$ cat config.mk
export PLATFORM = asap7
export DESIGN_NAME = rtc_bcd_counter_flat
export DESIGN_NICKNAME = d
export VERILOG_FILES = /design/src/rtl/rtc_bcd_counter_if.sv /design/src/rtl/rtc_bcd_counter.sv /design/src/flat_wrapper.sv
export SDC_FILE = /design/constraint.sdc
export NUM_CORES = 1
export LEC_CHECK = 0
export BUFFER_PORTS_ARGS = -buffer_cell BUFx4_ASAP7_75t_R
export CELL_PAD_IN_SITES_DETAIL_PLACEMENT = 2
export CELL_PAD_IN_SITES_GLOBAL_PLACEMENT = 2
export CORE_ASPECT_RATIO = 1.25
export CORE_MARGIN = 0.5
export CORE_UTILIZATION = 39
export CORNER = TC
export CTS_BUF_LIST = BUFx2_ASAP7_75t_R BUFx4_ASAP7_75t_R BUFx8_ASAP7_75t_R
export DETAILED_ROUTE_END_ITERATION = 7
export GPL_ROUTABILITY_DRIVEN = 0
export PLACE_DENSITY_LB_ADDON = 0.1
export SLEW_MARGIN = 20
export SYNTH_ARGS = -nofsm -noshare
export SYNTH_HDL_FRONTEND = slang
export SYNTH_SLANG_ARGS = --single-unit
$ cat constraint.sdc
# times in ps, capacitances in fF
create_clock -name clk -period 568 [get_ports clk]
set_clock_uncertainty 10 [all_clocks]
set_input_delay 56.8 -clock clk [delete_from_list [all_inputs] [get_ports clk]]
set_output_delay 56.8 -clock clk [all_outputs]
set_load 10 [all_outputs]
$ cat src/rtl/rtc_bcd_counter_if.sv
// Control, load/alarm and display signal bundle for the BCD time-of-day counter.
// The master side drives controls and load/alarm digits; the slave side drives the display.
interface rtc_bcd_counter_if;
    logic       start;
    logic       mode;
    logic       load;
    logic [3:0] ld_hh, ld_hl, ld_mh, ld_ml, ld_sh, ld_sl;
    logic       al_en;
    logic [3:0] al_hh, al_hl, al_mh, al_ml;
    logic [3:0] HH, HL, MH, ML, SH, SL;
    logic       pm;
    logic       sec_tick;
    logic       chime;
    logic       alarm;
    logic       ld_err;

    modport master (
        output start, mode, load, ld_hh, ld_hl, ld_mh, ld_ml, ld_sh, ld_sl,
               al_en, al_hh, al_hl, al_mh, al_ml,
        input  HH, HL, MH, ML, SH, SL, pm, sec_tick, chime, alarm, ld_err
    );

    modport slave (
        input  start, mode, load, ld_hh, ld_hl, ld_mh, ld_ml, ld_sh, ld_sl,
               al_en, al_hh, al_hl, al_mh, al_ml,
        output HH, HL, MH, ML, SH, SL, pm, sec_tick, chime, alarm, ld_err
    );
endinterface

$ cat src/rtl/rtc_bcd_counter.sv
// Hours:minutes:seconds BCD counter with prescaler, validated load, 12/24-hour display,
// daily alarm compare and hourly chime. Display is decoded combinationally from state.
module rtc_bcd_counter #(
    parameter int CLK_DIV = 50000000,
    parameter int DIV_W   = 26
) (
    input  logic               clk,
    input  logic               reset,
    rtc_bcd_counter_if.slave   bus
);

    logic [DIV_W-1:0] div;
    logic [3:0] hr_t, hr_u, mn_t, mn_u, sc_t, sc_u;
    logic [3:0] n_hr_t, n_hr_u, n_mn_t, n_mn_u, n_sc_t, n_sc_u;
    logic       sec_tick_q, chime_q, alarm_q, ld_err_q;
    logic       tick, ld_ok, al_match;
    logic [4:0] hour_bin, h12;

    assign tick = (div == DIV_W'(CLK_DIV - 1));

    // Time one second ahead of the current state, BCD carry chain with day wrap.
    always_comb begin
        n_hr_t = hr_t;
        n_hr_u = hr_u;
        n_mn_t = mn_t;
        n_mn_u = mn_u;
        n_sc_t = sc_t;
        n_sc_u = sc_u;
        if (sc_u != 4'd9) begin
            n_sc_u = sc_u + 4'd1;
        end else begin
            n_sc_u = 4'd0;
            if (sc_t != 4'd5) begin
                n_sc_t = sc_t + 4'd1;
            end else begin
                n_sc_t = 4'd0;
                if (mn_u != 4'd9) begin
                    n_mn_u = mn_u + 4'd1;
                end else begin
                    n_mn_u = 4'd0;
                    if (mn_t != 4'd5) begin
                        n_mn_t = mn_t + 4'd1;
                    end else begin
                        n_mn_t = 4'd0;
                        if (hr_t == 4'd2 && hr_u == 4'd3) begin
                            n_hr_t = 4'd0;
                            n_hr_u = 4'd0;
                        end else if (hr_u == 4'd9) begin
                            n_hr_t = hr_t + 4'd1;
                            n_hr_u = 4'd0;
                        end else begin
                            n_hr_u = hr_u + 4'd1;
                        end
                    end
                end
            end
        end
    end

    always_comb begin
        ld_ok = (bus.ld_hl <= 4'd9) && (bus.ld_ml <= 4'd9) && (bus.ld_sl <= 4'd9) &&
                (bus.ld_mh <= 4'd5) && (bus.ld_sh <= 4'd5) &&
                ((bus.ld_hh < 4'd2) || (bus.ld_hh == 4'd2 && bus.ld_hl <= 4'd3));
    end

    // The incremented digits are always valid BCD, so out-of-range alarm digits never match.
    always_comb begin
        al_match = bus.al_en &&
                   (n_hr_t == bus.al_hh) && (n_hr_u == bus.al_hl) &&
                   (n_mn_t == bus.al_mh) && (n_mn_u == bus.al_ml) &&
                   (n_sc_t == 4'd0) && (n_sc_u == 4'd0);
    end

    always_ff @(posedge clk or posedge reset) begin
        if (reset) begin
            div        <= '0;
            hr_t       <= '0;
            hr_u       <= '0;
            mn_t       <= '0;
            mn_u       <= '0;
            sc_t       <= '0;
            sc_u       <= '0;
            sec_tick_q <= 1'b0;
            chime_q    <= 1'b0;
            alarm_q    <= 1'b0;
            ld_err_q   <= 1'b0;
        end else begin
            sec_tick_q <= 1'b0;
            chime_q    <= 1'b0;
            alarm_q    <= 1'b0;
            ld_err_q   <= 1'b0;
            if (bus.load && ld_ok) begin
                // An accepted load wins over any tick on the same edge.
                hr_t <= bus.ld_hh;
                hr_u <= bus.ld_hl;
                mn_t <= bus.ld_mh;
                mn_u <= bus.ld_ml;
                sc_t <= bus.ld_sh;
                sc_u <= bus.ld_sl;
                div  <= '0;
            end else begin
                ld_err_q <= bus.load;
                if (!bus.start) begin
                    if (tick) begin
                        div        <= '0;
                        hr_t       <= n_hr_t;
                        hr_u       <= n_hr_u;
                        mn_t       <= n_mn_t;
                        mn_u       <= n_mn_u;
                        sc_t       <= n_sc_t;
                        sc_u       <= n_sc_u;
                        sec_tick_q <= 1'b1;
                        chime_q    <= (n_mn_t == 4'd0) && (n_mn_u == 4'd0) &&
                                      (n_sc_t == 4'd0) && (n_sc_u == 4'd0);
                        alarm_q    <= al_match;
                    end else begin
                        div <= div + DIV_W'(1);
                    end
                end
            end
        end
    end

    always_comb begin
        hour_bin = 5'(hr_t) * 5'd10 + 5'(hr_u);
        h12      = (hour_bin >= 5'd12) ? hour_bin - 5'd12 : hour_bin;
        if (h12 == 5'd0) begin
            h12 = 5'd12;
        end
    end

    always_comb begin
        if (bus.mode) begin
            bus.HH = hr_t;
            bus.HL = hr_u;
        end else if (h12 >= 5'd10) begin
            bus.HH = 4'd1;
            bus.HL = 4'(h12 - 5'd10);
        end else begin
            bus.HH = 4'd0;
            bus.HL = 4'(h12);
        end
    end

    assign bus.MH       = mn_t;
    assign bus.ML       = mn_u;
    assign bus.SH       = sc_t;
    assign bus.SL       = sc_u;
    assign bus.pm       = (hour_bin >= 5'd12);
    assign bus.sec_tick = sec_tick_q;
    assign bus.chime    = chime_q;
    assign bus.alarm    = alarm_q;
    assign bus.ld_err   = ld_err_q;

endmodule

$ cat src/flat_wrapper.sv
// flat-port wrapper written by rule: the top's interface ports become plain ports
module rtc_bcd_counter_flat 
#(
    parameter int CLK_DIV = 50000000,
    parameter int DIV_W   = 26
)
  (clk, reset, bus_start, bus_mode, bus_load, bus_ld_hh, bus_ld_hl, bus_ld_mh, bus_ld_ml, bus_ld_sh, bus_ld_sl, bus_al_en, bus_al_hh, bus_al_hl, bus_al_mh, bus_al_ml, bus_HH, bus_HL, bus_MH, bus_ML, bus_SH, bus_SL, bus_pm, bus_sec_tick, bus_chime, bus_alarm, bus_ld_err);
  rtc_bcd_counter_if bus_i ();
  input  logic clk;
  input  logic reset;
  input wire logic [$bits(bus_i.start)-1:0] bus_start;
  input wire logic [$bits(bus_i.mode)-1:0] bus_mode;
  input wire logic [$bits(bus_i.load)-1:0] bus_load;
  input wire logic [$bits(bus_i.ld_hh)-1:0] bus_ld_hh;
  input wire logic [$bits(bus_i.ld_hl)-1:0] bus_ld_hl;
  input wire logic [$bits(bus_i.ld_mh)-1:0] bus_ld_mh;
  input wire logic [$bits(bus_i.ld_ml)-1:0] bus_ld_ml;
  input wire logic [$bits(bus_i.ld_sh)-1:0] bus_ld_sh;
  input wire logic [$bits(bus_i.ld_sl)-1:0] bus_ld_sl;
  input wire logic [$bits(bus_i.al_en)-1:0] bus_al_en;
  input wire logic [$bits(bus_i.al_hh)-1:0] bus_al_hh;
  input wire logic [$bits(bus_i.al_hl)-1:0] bus_al_hl;
  input wire logic [$bits(bus_i.al_mh)-1:0] bus_al_mh;
  input wire logic [$bits(bus_i.al_ml)-1:0] bus_al_ml;
  output wire logic [$bits(bus_i.HH)-1:0] bus_HH;
  output wire logic [$bits(bus_i.HL)-1:0] bus_HL;
  output wire logic [$bits(bus_i.MH)-1:0] bus_MH;
  output wire logic [$bits(bus_i.ML)-1:0] bus_ML;
  output wire logic [$bits(bus_i.SH)-1:0] bus_SH;
  output wire logic [$bits(bus_i.SL)-1:0] bus_SL;
  output wire logic [$bits(bus_i.pm)-1:0] bus_pm;
  output wire logic [$bits(bus_i.sec_tick)-1:0] bus_sec_tick;
  output wire logic [$bits(bus_i.chime)-1:0] bus_chime;
  output wire logic [$bits(bus_i.alarm)-1:0] bus_alarm;
  output wire logic [$bits(bus_i.ld_err)-1:0] bus_ld_err;
  assign bus_i.start = bus_start;
  assign bus_i.mode = bus_mode;
  assign bus_i.load = bus_load;
  assign bus_i.ld_hh = bus_ld_hh;
  assign bus_i.ld_hl = bus_ld_hl;
  assign bus_i.ld_mh = bus_ld_mh;
  assign bus_i.ld_ml = bus_ld_ml;
  assign bus_i.ld_sh = bus_ld_sh;
  assign bus_i.ld_sl = bus_ld_sl;
  assign bus_i.al_en = bus_al_en;
  assign bus_i.al_hh = bus_al_hh;
  assign bus_i.al_hl = bus_al_hl;
  assign bus_i.al_mh = bus_al_mh;
  assign bus_i.al_ml = bus_al_ml;
  assign bus_HH = bus_i.HH;
  assign bus_HL = bus_i.HL;
  assign bus_MH = bus_i.MH;
  assign bus_ML = bus_i.ML;
  assign bus_SH = bus_i.SH;
  assign bus_SL = bus_i.SL;
  assign bus_pm = bus_i.pm;
  assign bus_sec_tick = bus_i.sec_tick;
  assign bus_chime = bus_i.chime;
  assign bus_alarm = bus_i.alarm;
  assign bus_ld_err = bus_i.ld_err;
  rtc_bcd_counter #(.CLK_DIV(CLK_DIV), .DIV_W(DIV_W)) u_core (.clk(clk), .reset(reset), .bus(bus_i));
endmodule
==> results.md <==
- Status: finished, final reports clean
- Syn avg cell area: 0.128 sq um
- Worst-skew pair later-pin latency: between 60 and 70 ps
- Yosys cell types: 43
- Endpoints failing setup: 0
- WHS: between 8 and 9 ps
- DRT M2 WL: 620 um
- Clock transition at path regs: around 31 ps
- Placed Cells incl. Taps: slightly above 700
- IO buf count: between 70 and 80
- Die Area: between 150 and 200 sq um
- I/O pin cnt: 75
- Setup ws final: roughly 15 ps
- First-pass GRT wire length: 2680 um
- Total Wirelength: approximately 1700 um
- HP Start: bus_ld_sh[0]
- Die W: between 10 and 15 um
- Hold path depth: 2
- Max clock buf depth: 2
- Core box area: 165 sq um
- Placed cell area: 76.9 sq um
- Fin crit period: between 500 and 600 ps
- Worst setup SP type: register
- TritonCTS Buffers: 5
- ANT nets after route: 0
- Syn Inst Count: a little over 500
- Routed len/inst: 2.32 um
- CTS root buffer: BUFx4
- Post-CTS Hold Fix Bufs: 0
- Number of diodes: 0
- Critical Path Sink Type: primary output
- Finished Core Util: 0.474
- Starting density of the core: 0.398
- CP max FO: 7
- VDD IR-drop max: between 0.001 and 0.0015 V
- Chip Height: 15.5 um
- Arr. time, crit path: a little under 500 ps
- Clk sinks: 54
- FP Rows: 53
- Synth Cell Area: about 66 sq um
- Design Power: roughly 400 uW
- CP Class: reg2out
- R2r startpoint: u_core.bus.SL[2]
- R2R depth: 8
- Final non-filler cell total: between 700 and 800
- Vias in the first global route: 5357
- Power Density: about 5000 nW/um^2
- Dpl ws: about 47 ps
- Grt ovf: 0
- DRT Pass-1 Iters: 2
- Worst Hold Path EP: u_core.bus.SH[0]
- Worst endpoint required time: between 500 and 600 ps
- Seq cells post-synth: between 50 and 60
- Slew Viols, Final: 0
- CTS tree: built
- Detailed placement HPWL: around 1300 um
- Max Clock Freq: between 1.5 and 2 GHz
- H-Tree Depth: 2
- M3 wire len: ~1000 um
- Largest net degree at the start of global routing: 55
- Post-DR vias/cell: between 7 and 8
- Tot GR Track Use: 0.107
- Number of max-cap violations: 0
- Transition time of the tightest slew-check pin: between 150 and 200 ps
- R2R Setup Slk: just under 100 ps
- Fin nets: between 600 and 700
- Final instance area: ~78 sq um
- # DRC: 0
- DR iter-0 viols: between 100 and 150
- M4 Wirelength: a little over 70 um
- Leakage: 60.2 nW
- Share of layout cells above drive strength 1: 0.376
- R2r endpoint: u_core.bus.alarm
- Hold WC Path Type: in2reg
- Setup TNS: 0 ps
- Relative slew slack: 0.451
- YS warnings: 1
- Post-synthesis sequential area ratio: 0.311
- Via count: roughly 5300
- Final period util: 0.974
- Area Growth Syn to Fin: 19.1%
- Final Hold Viols: 0
registers in the layout, indices dropped and copies added (netlist names), 4 cells and up:
register       cells
u_core.bus.ML      4
u_core.div        26
u_core.bus.MH      4
u_core.bus.SH      4
u_core.bus.SL      4
u_core.hr_u        4
u_core.hr_t        4
worst max-delay path by stage:
stage,start,end,slack (ps)
after floorplan,u_core.hr_t[0],bus_HL[2],86
after global placement,u_core.hr_u[2],bus_HL[1],55
after detailed placement,u_core.hr_u[2],bus_HL[1],47
after CTS,u_core.hr_u[2],bus_HL[1],8
after global routing,u_core.hr_t[1],bus_HL[1],-1
final,u_core.hr_t[1],bus_HL[1],15
Yosys cell counts, drive strengths merged:
| master | count | area [sq um] |
|---|---|---|
| NOR2 | 18 | 1.63 |
| FA | 2 | 0.408 |
| AOI22 | 1 | 0.146 |
| OR4 | 26 | 2.67 |
| OR3 | 37 | 3.25 |
| OA31 | 3 | 0.656 |
| AND2 | 27 | 2.42 |
| AO221 | 2 | 0.292 |
| NAND2 | 24 | 2.10 |
| DFFASRHQN | 54 | 20.5 |
| NOR3 | 2 | 0.321 |
| OA21 | 26 | 2.65 |
| AO22 | 1 | 0.146 |
| OA22 | 1 | 0.146 |
| OR5 | 13 | 1.52 |
| AO32 | 3 | 0.350 |
| TIEHI | 1 | 0.0437 |
| OAI22 | 2 | 0.292 |
| XOR2 | 13 | 2.08 |
| INV | 58 | 2.71 |
| AO21 | 35 | 3.06 |
| OA211 | 15 | 1.75 |
| XNOR2 | 29 | 4.71 |
| AND3 | 35 | 3.08 |
| OAI21 | 12 | 1.40 |
| BUF | 32 | 2.54 |
| AOI21 | 3 | 0.350 |
| AO211 | 1 | 0.233 |
| AND4 | 24 | 2.45 |
| OR2 | 10 | 0.875 |
| AO31 | 2 | 0.467 |
| AND5 | 4 | 0.642 |
repair_timing:
action                                 in CTS  in global routing
resized for setup                           1                  2
setup buffers                               2                  5
setup endpoints to repair                   3                  1
pin swaps                                   0                  1
endpoints found under the hold margin       0                  0
gates cloned                                0                  0
critical path, cell delays in order, from the launching register on:
cell and delay (ps):
DFFASRHQNx1 77, INVx2 26, FAx1 31, FAx1 33, XNOR2x2 42, XNOR2x2 29
XNOR2x2 46, AND3x1 23, OA211x2 34, OR3x1 30, OA21x2 18, BUFx4 35
where the power goes:
| group | total [mW] | switching [mW] | internal (mW) |
|---|---|---|---|
| Sequential | 0.138 | 0.0262 | 0.111 |
| Combinational | 0.196 | 0.0991 | 0.0971 |
| Clock | 0.0614 | 0.0379 | 0.0235 |
kinds of logic (layout without fill, tap and decap cells):
kind of cell / after synthesis / count (layout) / synth area share
xor+xnor: 42 / 42 / 0.103
flops: 54 / 54 / 0.311
other cells: 1 / 54 / 0.000664
simple gates: 220 / 220 / 0.318
buf+inv: 90 / 154 / 0.0797
fa+ha+maj: 2 / 2 / 0.00620
compound gates: 107 / 107 / 0.181
layer usage:
layer,track usage,vias to the layer above,part of all wire
M1,-,1991,-
M7,0,-,0
M6,0,0,0
M3,0.256,202,0.57
M4,0.0179,61,0.041
M5,0.0225,0,0.025
M2,0.217,3042,0.36
layout by cell type, fill, tap and decap left out, types with 2 or more instances in the layout:
master        n
NOR2x1       17
AO32x1        3
OR3x1        36
AO31x2        2
TIEHIx1      54
AND4x1       24
XNOR2x2      25
INVx2        11
OAI21x1      12
XNOR2x1       4
INVx1        45
BUFx4        79
OAI22x1       2
OR4x1        25
OA31x2        3
OA21x2       26
OR2x2        10
AOI21x1       3
NAND2x1      24
FAx1          2
OR5x1        13
OA211x2      15
XOR2x2       13
AO21x1       35
DFFASRHQNx1  54
NOR3x1        2
BUFx3        13
AND5x1        3
INVx3         4
AND3x1       34
AND2x2       26
AO221x1       2
cell type report:
cell class,instances,area [sq um]
clock inverter,2,0.146
multi-input combinational,371,40.1
clock buffer,6,0.685
inverter,58,2.76
timing repair buffer,88,8.84
sequential,54,20.5
tie,54,2.36
fill,1130,86.9
tap,106,3.09
(Power assumes the default switching activity.)
